**config.mk**
```make
export PLATFORM = ihp-sg13g2
export DESIGN_NAME = writeback_stage
export DESIGN_NICKNAME = d
export VERILOG_FILES = /design/src/rtl/writeback_stage.sv
export SDC_FILE = /design/constraint.sdc
export NUM_CORES = 1
export LEC_CHECK = 0
export ABC_AREA = 1
export BUFFER_PORTS_ARGS = -buffer_cell sg13g2_buf_2
export CAP_MARGIN = 20
export CORE_UTILIZATION = 32
export CTS_BUF_LIST = sg13g2_buf_8
export CTS_CLUSTER_DIAMETER = 40
export DETAILED_ROUTE_END_ITERATION = 12
export GPL_TIMING_DRIVEN = 0
export PLACE_DENSITY = 0.6
export SETUP_SLACK_MARGIN = 0.4
export SYNTH_ARGS = -nofsm -noshare
export SYNTH_HDL_FRONTEND = slang
export SYNTH_SLANG_ARGS = --single-unit
```
**constraint.sdc**
```tcl
create_clock -name clk -period 1.7 [get_ports clk]
set_input_delay 0 -clock clk [delete_from_list [all_inputs] [get_ports clk]]
set_output_delay 0 -clock clk [all_outputs]
set_load 0.01 [all_outputs]
```
**src/rtl/writeback_stage.sv**
```systemverilog
// MEM/WB pipeline register with writeback source select, sub-word load
// extraction, misaligned-load detection and a retired-instruction counter.
module writeback_stage #(
    parameter int DATA_W         = 32,
    parameter int REG_AW         = 5,
    parameter bit ZERO_REG_GUARD = 1'b1,
    parameter int OFF_W          = $clog2(DATA_W / 8)
) (
    input  logic              clk,
    input  logic              rst,
    input  logic              stall,
    input  logic              flush,
    input  logic              in_valid,
    input  logic [1:0]        wb_sel,
    input  logic              RegWrite_in,
    input  logic [1:0]        mem_size,
    input  logic              mem_unsigned,
    input  logic [OFF_W-1:0]  byte_offset,
    input  logic [DATA_W-1:0] mem_Read_data,
    input  logic [DATA_W-1:0] mem_ALU_result,
    input  logic [DATA_W-1:0] mem_link_pc,
    input  logic [DATA_W-1:0] mem_imm,
    input  logic [REG_AW-1:0] mem_Write_reg,
    output logic [DATA_W-1:0] wb_data,
    output logic              RegWrite,
    output logic [REG_AW-1:0] WriteReg,
    output logic              wb_valid,
    output logic              misalign,
    output logic [31:0]       retire_count
);

    logic              w_is_load;
    logic              w_misaligned;
    logic [OFF_W-1:0]  w_eff_off;
    logic [DATA_W-1:0] w_shifted;
    logic [DATA_W-1:0] w_load_data;
    logic [DATA_W-1:0] w_next_data;
    logic              w_zero_dst;
    logic              w_next_regwrite;

    logic [DATA_W-1:0] r_wb_data;
    logic              r_regwrite;
    logic [REG_AW-1:0] r_write_reg;
    logic              r_wb_valid;
    logic              r_misalign;
    logic [31:0]       r_retire_count;

    assign w_is_load = (wb_sel == 2'b01);

    always_comb begin
        w_misaligned = 1'b0;
        if (in_valid && w_is_load) begin
            if (mem_size == 2'b01)
                w_misaligned = byte_offset[0];
            else if (mem_size[1])
                w_misaligned = (byte_offset != '0);
        end
    end

    // Misaligned accesses still return data, taken from the offset rounded
    // down to the access size, so the offset is aligned before the shift.
    always_comb begin
        w_eff_off = byte_offset;
        if (mem_size == 2'b01)
            w_eff_off = {byte_offset[OFF_W-1:1], 1'b0};
        else if (mem_size[1])
            w_eff_off = '0;
    end

    assign w_shifted = mem_Read_data >> {w_eff_off, 3'b000};

    always_comb begin
        w_load_data = mem_Read_data;
        case (mem_size)
            2'b00:   w_load_data = {{(DATA_W-8){~mem_unsigned & w_shifted[7]}},
                                    w_shifted[7:0]};
            2'b01:   w_load_data = {{(DATA_W-16){~mem_unsigned & w_shifted[15]}},
                                    w_shifted[15:0]};
            default: w_load_data = mem_Read_data;
        endcase
    end

    always_comb begin
        w_next_data = mem_ALU_result;
        case (wb_sel)
            2'b00:   w_next_data = mem_ALU_result;
            2'b01:   w_next_data = w_load_data;
            2'b10:   w_next_data = mem_link_pc;
            default: w_next_data = mem_imm;
        endcase
    end

    assign w_zero_dst      = ZERO_REG_GUARD && (mem_Write_reg == '0);
    assign w_next_regwrite = in_valid & RegWrite_in & ~w_misaligned & ~w_zero_dst;

    // Flush beats stall; a flushed slot neither retires nor writes.
    always_ff @(posedge clk or posedge rst) begin
        if (rst) begin
            r_wb_data      <= '0;
            r_regwrite     <= 1'b0;
            r_write_reg    <= '0;
            r_wb_valid     <= 1'b0;
            r_misalign     <= 1'b0;
            r_retire_count <= '0;
        end else if (flush) begin
            r_regwrite <= 1'b0;
            r_wb_valid <= 1'b0;
            r_misalign <= 1'b0;
        end else if (!stall) begin
            r_wb_data   <= w_next_data;
            r_regwrite  <= w_next_regwrite;
            r_write_reg <= mem_Write_reg;
            r_wb_valid  <= in_valid;
            r_misalign  <= w_misaligned;
            if (in_valid)
                r_retire_count <= r_retire_count + 32'd1;
        end
    end

    assign wb_data      = r_wb_data;
    assign RegWrite     = r_regwrite;
    assign WriteReg     = r_write_reg;
    assign wb_valid     = r_wb_valid;
    assign misalign     = r_misalign;
    assign retire_count = r_retire_count;

endmodule

```
# == Word level (Yosys, flattened, before mapping) ==
# Index checks and enable logic that the tools add are counted.
# totals
regBits,72
latch_bits,0
ramBits,0
mem_bits_ro,0
inputBits,146
output_inout_bits,72
n_memories,0
# op_classes
add_sub_neg,1
n_mul,0
div,0
n_lt_le_gt_ge,0
n_eq_ne,4
n_shift,1
n_mux,13
bitwise_logic,10
reduce_logical,7
# op_table
operator,count
32-bit case mux with 3 select lines,1
32-bit case mux with 2 select lines,1
32-bit by 1-bit adder with 32-bit output (second input constant),1
32-bit by 5-bit >> shifter with 16-bit output,1
1-bit 2-to-1 mux,9
1-bit bitwise AND,5
5-bit logical NOT,1
1-bit inverter,5
2-bit by 1-bit == test with 1-bit output (second input constant),2
2-bit logical NOT,2
2-bit 2-to-1 mux,2
3-bit AND reduction,1
2-bit == test (second input constant),1
2-bit by 1-bit != test with 1-bit output (second input constant),1
2-bit AND reduction,1
2-bit nonzero test,1
1-bit logical AND,1

# == Logic depth before layout (Yosys ltp) ==
# Gate-level depths: netlist of run 1.
# logic_depth
ltp_word,9
depth_mapped,15
ltp_nobuf,11

# == Worst setup path before layout of run 1 ==
# Ideal clock, no wire load.
# synth_path
path_kind,register to register
startpoint,"register r_retire_count[0], in the netlist retire_count[0]"
endpoint,"register r_retire_count[30], in the netlist retire_count[30]"
setup_time_ns,0.118
t_arrival_ns,1.573
required_time_ns,1.582
slack_ns,0.009
stages_incl_launch_ff,11
path_buffers,0
synth_period_minus_slack_ns,1.691
cell_sequence,dfrbpq_1 nand2_2 nor2_2 nand4_1 nor3_2 nand4_1 nor3_2 nand4_1 nor3_2 nand3_1 nor2b_1
# synth_via
elab_chain_cells,1
# synth_lines
element,line,source
start: declaration,46,logic [31:0] r_retire_count;
start signal: assignment,116,r_retire_count <= r_retire_count + 32'd1;
32-bit by 1-bit adder with 32-bit output,116,
# No other way between the ends.
# A chain may end at the register's enable or synchronous reset.

# == Worst setup path in the final report of run 1 ==
# layout_path
startpoint,"register r_retire_count[0], in the netlist retire_count[0]"
endpoint,"register r_retire_count[31], in the netlist retire_count[31]"
# Same word-level chain as after synthesis.

==> metrics.txt, run 1 <==
row cnt=40; Yosys top cell area share=approximately 46%; pwr/cell area=400 nW/um^2; Die Wd=190 um; Post-Syn Area=7690 sq um; Top Ports=218; fraction of layout cells with a size suffix above 1=roughly a third; Tapcells=0; All-Layer GR Usage=9.62%; largest family of logic cells by synthesized area=compound AO/OA/AOI/OAI gates; post-synthesis mux area share=0.472%; Setup crit start kind=flop; final hold violations=0; dpl ws=-0.375 ns; worst path bufs/invs=0; Max Fanout on Critical Path=5; DIE HEIGHT=about 190 um; sequential fraction of the synthesis area=45.9%; Gate Count Post-Synth=518; input/output buffers=216; DR WL/cell=approximately 30 um; CP cell instances=nand2_2 > nor2_2 > nand4_1 > nor3_2 > nand4_1 > nor3_2 > nand4_1 > nor3_2 > nand3_1 > nand2_1 > nand2_1; endpoints failing setup=0; top_reg_cell synth=dfrbpq_1; Yosys top cell by area=dfrbpq_1; Clock transition at path regs=0.03 ns; initial antenna violation count=0; drc violations=0; crit path max-delay cell type=dfrbpq_2; Least-Margin Pin Slew=0.318 ns; period utilisation layout=95.0%; failing checks=fanout limit; max cap viols=0; via count of the first global-routing pass=5100; fin worst setup slack=0.0849 ns; Hold WC Path Type=in2reg; RSZ-0062 raised after global routing=yes; diode count=0; VDD IR max=5660 uV; core region area=23400 sq um; delay-heaviest family, CP=simple AND/OR/NAND/NOR gates; Syn Nets=664; Post-DP HPWL=21400 um; Slew Limit Fails=0; H-tree levels=4; compound-gate portion of the synthesized area=27.6%; Fmax=0.619 GHz; Min Clock Period, post-route=1.62 ns; XOR/XNOR Fraction of Synth Area=under 10%; global-route wire length before repair=38400 um; Distinct cells, synth=25; WP data required=1.81 ns; final-layout fill cell count=roughly 1400; CTS root buf=buf_8; grt total ovfl=0; largest net degree at the start of global routing=17; DR vias=between 5000 and 6000; Antenna Nets Post-Route=0; Initial DRT Pass Iterations=5; CTS max path bufs=2; pins over their fanout limit=1; Worst Hold Slack=0.0124 ns; Sink Count=72; total wire length=~27000 um; Vias/cell=5.60; clk_skew=about 0.0062 ns; Layout area overhead=52.3%; fin util=50.1%; Synth Warn #=1; Placer Congestion=0.606; Fin Setup TNS=0 ns; number of synthesized register bits=72; die area=36100 sq um; normalized max-slew margin=between 80% and 90%; Final Power=4.68 mW; WS Path Type=reg2reg; status=finished, violations left; CTS tree=done; initial DRC count=320; endpoint class of the critical path=flop; CP max stage delay=0.19 ns; Simple-Gate Fraction of Synth Area=around 11%; top cells by area, synth=dfrbpq_1 46%, a21o_1 7.6%, inv_1 6.6%; Avg Synthesized Cell Area=14.8 sq um; Leak=807 nW; later-pin clock latency in the skew report=0.23 ns; CP arrival=1.73 ns; CTS Buf Count=17; Starting Density=32.9%; final net count=between 1000 and 1500
## cell usage in the layout (no fill, tap or decap), types with 22 or more instances in the layout
master | Yosys | layout
a22oi_1 | 40 | 40
buf_8 | 0 | 22
buf_2 | 5 | 239
a21o_1 | 46 | 46
inv_1 | 93 | 103
dlygate4sd3_1 | 0 | 28
buf_1 | 29 | 112
o21ai_1 | 48 | 48
dfrbpq_1 | 72 | 68
nand2_1 | 40 | 34
a221oi_1 | 32 | 32
## metrics by stage
stage | area [sq um] | instances
after floorplan | 7720 | 518
final | 11700 | 904
after global routing | 11700 | 904
after global placement | 9680 | 734
after CTS | 11100 | 866
after detailed placement | 10000 | 778
## flip-flops by register name, summed over array words and instances, names as in the netlist
register,flops
retire_count,32
wb_data,32
WriteReg,5
RegWrite,1
misalign,1
wb_valid,1
## layer usage
metal / vias to the layer above / global-route usage [%] / wire (um)
Metal4: 0 / 0.840 / 1270
Metal2: 2315 / 22.9 / 13900
Metal5: - / 0 / 0
Metal1: 2602 / - / -
Metal3: 144 / 15.6 / 12100
## cell type report
| cell class | instances | area [sq um] | share of cell area (%) |
|---|---|---|---|
| Multi-Input combinational cell | 319 | 3470 | 29.6 |
| Clock buffer | 17 | 401 | 3.42 |
| Clock inverter | 15 | 81.6 | 0.697 |
| Sequential cell | 72 | 3530 | 30.2 |
| Inverter | 93 | 519 | 4.43 |
| Buffer | 34 | 314 | 2.68 |
| Timing Repair Buffer | 354 | 3390 | 29.0 |
## cells by family after synthesis
kind of cell | Yosys count
compound gates | 188
xor+xnor | 25
flops | 72
simple gates | 104
buf+inv | 127
mux | 2
## power by group
part	total, mW	switching (mW)	internal (mW)
Sequential	2.56	0.0701	2.49
Clock	1.27	0.515	0.754
Combinational	0.857	0.431	0.426
Total	4.68	1.02	3.67
## synthesized netlist by cell type (3+ instances only)
cell / count
buf_1: 29
inv_1: 93
nand4_1: 7
a22oi_1: 40
nor2_1: 21
nand2_1: 40
nor3_1: 8
nand2b_1: 4
nor2b_1: 6
a21o_1: 46
a221oi_1: 32
xnor2_1: 17
o21ai_1: 48
a21oi_1: 22
dfrbpq_1: 72
nand3_1: 9
xor2_1: 8
buf_2: 5
nor3_2: 3
## final timing paths
path	endpoint	slack (ns)	from	depth (start not counted)
worst min register to register	retire_count[20]	0.29	retire_count[20]	1
worst max-delay path	retire_count[31]	0.08	retire_count[0]	11
worst max register to register	retire_count[31]	0.08	retire_count[0]	11
max in group asynchronous	WriteReg[2]	0.74	rst	6
worst min-delay path	wb_data[0]	0.01	mem_ALU_result[0]	3
min in group asynchronous	wb_data[27]	0.34	rst	4
## what timing repair did
item | 4_1_cts | 5_1_grt
endpoints found under the hold margin | 13 | 10
hold buffers | 14 | 14
pin swaps | 13 | 18
endpoints found under the setup margin | 46 | 37
resized for setup | 27 | 32
setup buffers | 42 | 24
## worst min-delay path: cells and delay by family
family / cells / cell delay (ns)
AOI/OAI and AO/OA: 2 / 0.13
buffers and inverters: 1 / 0.05
No activity file was read; power rests on OpenSTA's default activity.
==> run 2, diff against run 1 <==
--- a/config.mk
+++ b/config.mk
@@ -12,9 +12,9 @@
 export CTS_BUF_LIST = sg13g2_buf_8
 export CTS_CLUSTER_DIAMETER = 40
 export DETAILED_ROUTE_END_ITERATION = 12
-export GPL_TIMING_DRIVEN = 0
 export PLACE_DENSITY = 0.6
 export SETUP_SLACK_MARGIN = 0.4
+export SLEW_MARGIN = 20
 export SYNTH_ARGS = -nofsm -noshare
 export SYNTH_HDL_FRONTEND = slang
 export SYNTH_SLANG_ARGS = --single-unit
==> constraint.sdc (replaced) <==
create_clock -name clk -period 1.42 [get_ports clk]
set_input_delay 0 -clock clk [delete_from_list [all_inputs] [get_ports clk]]
set_output_delay 0 -clock clk [all_outputs]
set_load 0.01 [all_outputs]
==> run 2 against run 1 <==
The flow finishes with violations (fanout limit, setup timing). Non-clock buffer count shrank 15. Critical path depth grew 7. Via count shrank 2.0%. Global-route usage shrank 0.62 points. Sequential share of layout area grew 0.50 points. Power grew 19%. First-iteration DRC count shrank 12%. Flip-flop and latch count is the same. Critical path type unchanged.
==> metrics.txt, run 2 (same netlist as run 1, synthesis figures left out) <==
Setup crit start kind=flop; DR vias=4960 (-2.0%); max cap viols=0 (unchanged); global-route wire length before repair=36300 um (-5.5%); Slew Limit Fails=0 (unchanged); worst path bufs/invs=13 (+13); CP cell instances=nand2_2 > nor2_2 > nand4_1 > buf_1 > buf_1 > buf_1 > buf_1 > buf_1 > buf_1 > buf_1 > buf_1 > buf_1 > buf_1 > buf_1 > buf_1 > buf_2 > nor3_2 > xnor2_1; Sink Count=72 (unchanged); CTS tree=done; Antenna Nets Post-Route=0 (unchanged); largest net degree at the start of global routing=17 (unchanged); placed cell area=10100 sq um (+1.3%); Die Wd=190 um (unchanged); status=finished, violations left; RSZ-0062 raised after global routing=yes; Fmax=0.592 GHz (-4.4%); CP max stage delay=0.19 ns (about the same); total wire length=25100 um (-7.8%); most frequent cells in the layout=241 x buf_2, 102 x inv_1, 102 x buf_1, 68 x dfrbpq_1, 48 x o21ai_1; final hold violations=0 (unchanged); Clock transition at path regs=0.03 ns (about the same); CTS root buf=buf_8; endpoints failing setup=15 (+15); Hold WC Path Type=in2reg; fin area=11500 sq um (-1.6%); Post-DP HPWL=19900 um (-6.7%); initial antenna violation count=0 (unchanged); row cnt=40 (unchanged); via count of the first global-routing pass=5034 (-1.3%); Least-Margin Pin Slew=0.284 ns (-0.0339 ns); initial DRC count=282 (-12%); Layout area overhead=49.9%; endpoint class of the critical path=flop; clk_skew=0.00343 ns (-0.00275 ns); delay-heaviest family, CP=buffers and inverters; H-tree levels=4 (unchanged); grt total ovfl=0 (unchanged); Starting Density=32.9% (unchanged); fraction of layout cells with a size suffix above 1=34.8% (+1.9 points); normalized max-slew margin=88.7% (+1.4 points); Top Ports=218 (unchanged); crit path max-delay cell type=dfrbpq_2; Placer Congestion=0.624 (+3.0%); later-pin clock latency in the skew report=0.23 ns (about the same); Worst path most repeated cell=buf_1; DIE HEIGHT=190 um (unchanged); VDD IR max=7930 uV (+40%); period utilisation layout=119% (+24 points); fin worst setup slack=-0.270 ns (-0.355 ns); All-Layer GR Usage=9.01% (-0.62 points); CP arrival=1.79 ns (+0.06 ns); pins over their fanout limit=1 (unchanged); Max Fanout on Critical Path=2 (-3); WS Path Type=reg2reg; failing checks=fanout limit, setup timing; input/output buffers=217 (+0.46%); Leak=801 nW (-0.69%); core region area=23400 sq um (unchanged); final net count=1022 (-1.4%); Fin Setup TNS=-2.25 ns (-2.25 ns); Min Clock Period, post-route=1.69 ns (+0.0746 ns); drc violations=0 (unchanged); Vias/cell=5.58 (-0.34%); CTS Buf Count=17 (unchanged); commonest non-fill, non-tap cell in the layout=buf_2; CTS max path bufs=2 (unchanged); WP data required=1.52 ns (-0.29 ns); die area=36100 sq um (unchanged); pwr/cell area=482 nW/um^2 (+20%); DR WL/cell=28.2 um (-6.3%); Tapcells=0 (unchanged); diode count=0 (unchanged); Initial DRT Pass Iterations=4 (-1)
run 2: changes by cell type in the layout (fill, tap and decap cells not counted), sizes merged:
cell / before / now
dlygate4sd3: 28 / 21
dlygate4sd2: 0 / 1
buf: 377 / 368
run 2: worst paths after layout:
check                                   start          endpoint  slack, ns  cells after the start
setup reg to reg              retire_count[1]   retire_count[8]      -0.27                     18
hold reg to reg                    wb_data[4]        wb_data[4]       0.29                      2
setup / recovery              retire_count[1]   retire_count[8]      -0.27                     18
max in group asynchronous                 rst  retire_count[30]       0.89                      4
hold / removal             mem_ALU_result[14]       wb_data[14]      0.008                      3
min in group asynchronous                 rst       wb_data[24]       0.05                      2
run 2: timing repair:
| action | CTS | global route |
|---|---|---|
| pin swaps | 8 | 18 |
| endpoints found under the hold margin | 16 | 1 |
| hold buffers | 21 | 1 |
| setup buffers | 10 | 36 |
| gates resized for setup | 8 | 42 |
| endpoints found under the setup margin | 39 | 53 |
run 2: area by class of cell:
| cell class | instances | area (sq um) |
|---|---|---|
| fillers | 1463 | 11800 |
| flip-flops and latches | 72 | 3530 |
| multi-input cells | 319 | 3520 |
| repair buffers | 373 | 3470 |
| inverters | 93 | 521 |
| clock buffers | 17 | 401 |
| clock inverters | 15 | 81.6 |
run 2: worst register-to-register path, delay by kind of cell (launching register included):
family / cells / stage delay [ns]
buffers and inverters: 13 / 0.89
and+or+nand+nor: 4 / 0.35
xor gates and xnor gates: 1 / 0.11
DFF: 1 / 0.19
run 2: layer usage:
layer | wire [um] | track usage [%] | part of all wire [%]
Metal2 | 13400 | 22.5 | 53
Metal3 | 11100 | 14.4 | 44
Metal4 | 628 | 0 | 2.5
Metal5 | 0 | 0 | 0
run 2: report_power, final:
| group | internal, mW | total, mW | switching, mW |
|---|---|---|---|
| Clock | 0.902 | 1.51 | 0.610 |
| Combinational | 0.490 | 0.982 | 0.491 |
| Sequential | 2.98 | 3.06 | 0.0779 |
run 2: per-stage QoR:
stage               instances  util, %  hold WS [ns]  power (mW)  setup WS, ns
finish                    889     49.3       0.00843        5.55        -0.270
floorplan                 518        -         0.103        3.48        -0.264
global route              889     49.3      0.000899        5.80        -0.391
detailed placement        789     43.3         0.177        3.97        -0.173
CTS                       852     47.3      0.000316        5.54        -0.156
global placement          789     43.3         0.177        3.95        -0.125
==> run 3, diff against run 2 <==
--- a/config.mk
+++ b/config.mk
@@ -14,6 +14,7 @@
 export DETAILED_ROUTE_END_ITERATION = 12
 export PLACE_DENSITY = 0.6
 export SETUP_SLACK_MARGIN = 0.4
+export SKIP_LAST_GASP = 1
 export SLEW_MARGIN = 20
 export SYNTH_ARGS = -nofsm -noshare
 export SYNTH_HDL_FRONTEND = slang
==> run 3 against run 2 <==
The flow still finishes with violations (fanout limit, setup timing). Worst hold slack is essentially flat. Power shrank 0.14%. Via count is essentially flat.
==> metrics.txt, run 3 (same netlist as run 1, synthesis figures left out) <==
endpoints failing setup=15 (unchanged); initial DRC count=255 (-9.6%); Tapcells=0 (unchanged); Slew Limit Fails=0 (unchanged); WS Path Type=reg2reg; commonest non-fill, non-tap cell in the layout=buf_2; register area=3530 sq um (unchanged); endpoint class of the critical path=flop; Setup crit start=retire_count[1]; CTS tree=done; pwr/cell area=483 nW/um^2 (+0.20%); Sink Count=72 (unchanged); initial antenna violation count=0 (unchanged); FF-to-FF setup slack=-0.27 ns (about the same); Layout area overhead=49.4%; final-layout fill cell count=1459 (-0.27%); CTS max path bufs=2 (unchanged); final net count=1022 (unchanged); largest net degree at the start of global routing=17 (unchanged); pins over their fanout limit=1 (unchanged); Initial DRT Pass Iterations=4 (unchanged); DR vias=4962 (+0.040%); H-tree levels=4 (unchanged); Die Wd=190 um (unchanged); footprint of the multi-input gates=3490 sq um (-0.88%); Least-Margin Pin Slew=0.283 ns (-0.000174 ns); Fmax=0.591 GHz (-0.22%); period utilisation layout=119% (+0.26 points); Top Ports=218 (unchanged); Hold WC Path Type=in2reg; fin util=49.1% (-0.17 points); CTS Buf Count=17 (unchanged); Setup crit start kind=flop; Placer Congestion=0.624 (unchanged); Leak=804 nW (+0.34%); die area=36100 sq um (unchanged); R2R Path End=retire_count[6]; diode count=0 (unchanged); input/output buffers=217 (unchanged); status=finished, violations left; FF-to-FF path depth=19 (+1); via count of the first global-routing pass=5040 (+0.12%); Starting Density=32.9% (unchanged); total wire length=24900 um (-0.76%); grt total ovfl=0 (unchanged); Worst Hold Slack=0.00883 ns (+0.000407 ns); reg2reg start=retire_count[1]; drc violations=0 (unchanged); Clock transition at path regs=0.03 ns (about the same); Max Fanout on Critical Path=2 (unchanged); later-pin clock latency in the skew report=0.23 ns (about the same); most frequent cells in the layout=237 x buf_2, 106 x buf_1, 103 x inv_1, 68 x dfrbpq_1, 48 x o21ai_1; row cnt=40 (unchanged); fin worst setup slack=-0.273 ns (-0.00370 ns); final hold violations=0 (unchanged); max cap viols=0 (unchanged); end point of the critical path=retire_count[6]; dpl ws=-0.173 ns (unchanged); Antenna Nets Post-Route=0 (unchanged); CTS root buf=buf_8; Min Clock Period, post-route=1.69 ns (+0.00370 ns); failing checks=fanout limit, setup timing; RSZ-0062 raised after global routing=yes; DIE HEIGHT=190 um (unchanged); WP data required=1.53 ns (about the same); Post-DP HPWL=19900 um (unchanged); Vias/cell=5.58 (about the same); global-route wire length before repair=36300 um (about the same); CP arrival=1.80 ns (about the same); All-Layer GR Usage=9.01% (about the same); clk_skew=0.00318 ns (-0.000241 ns); VDD IR max=7580 uV (-4.4%); normalized max-slew margin=88.7% (about the same); fraction of layout cells with a size suffix above 1=33.4% (-1.3 points); core region area=23400 sq um (unchanged); DR WL/cell=28.0 um (-0.76%)
==> run 3: worst min-delay path by stage <==
stage | startpoint | to | slack [ns] | cells after the start
6_report | mem_ALU_result[14] | wb_data[14] | 0.009 | 3
5_1_grt | mem_imm[1] | wb_data[1] | 0.0009 | 3
4_1_cts | mem_link_pc[2] | wb_data[2] | 0.0003 | 3
3_5_place_dp | RegWrite_in | RegWrite | 0.18 | 3
3_3_place_gp | RegWrite_in | RegWrite | 0.18 | 3
2_1_floorplan | RegWrite_in | RegWrite | 0.10 | 2
==> run 3: cell type report <==
type / count / share of cell area, %
Inverter: 93 / 4.52
Clock buffer: 17 / 3.49
Sequential cell: 72 / 30.8
Timing Repair Buffer: 373 / 30.1
Clock inverter: 15 / 0.711
Multi-Input combinational cell: 319 / 30.4
==> run 3: critical path, stage by stage (launching register included) <==
cell and delay (ns):
dfrbpq_2 0.19, nand2_2 0.05, nor2_2 0.07, buf_1 0.08
buf_1 0.07, buf_1 0.07, buf_1 0.06, buf_1 0.06
buf_1 0.07, buf_1 0.07, buf_1 0.08, buf_1 0.07
buf_1 0.07, buf_1 0.07, buf_1 0.06, buf_1 0.06
buf_1 0.07, nand2_1 0.07, nor3_1 0.11, xor2_1 0.12
==> run 3: metal layers <==
metal,GRT usage (%),wire (um),part of all wire [%],up-vias
Metal1,-,-,-,2579
Metal2,22.5,13100,53,2249
Metal3,14.4,11000,44,134
Metal4,0,777,3.1,0
Metal5,0,0,0,-
==> run 3: power breakdown <==
part	total [mW]	internal [mW]	switching, mW
clock network	1.51	0.902	0.608
logic	0.976	0.489	0.487
registers	3.06	2.98	0.0779
==> run 3: stage by stage <==
stage	std cells	area, sq um	total power, mW	setup TNS [ns]
finish	889	11500	5.54	-2.34
global route	889	11500	5.79	-4.25
CTS	852	11000	5.54	-0.688
detailed placement	789	10100	3.97	-0.497
global placement	789	10100	3.95	-0.301
floorplan	518	7810	3.48	-0.878
==> run 3: timing repair <==
action | CTS | global route
setup buffers | 10 | 36
gates cloned | 0 | 0
pin swaps | 8 | 18
endpoints found under the setup margin | 39 | 53
resized for setup | 4 | 34
hold buffers | 21 | 1
hold endpoints to repair | 16 | 1
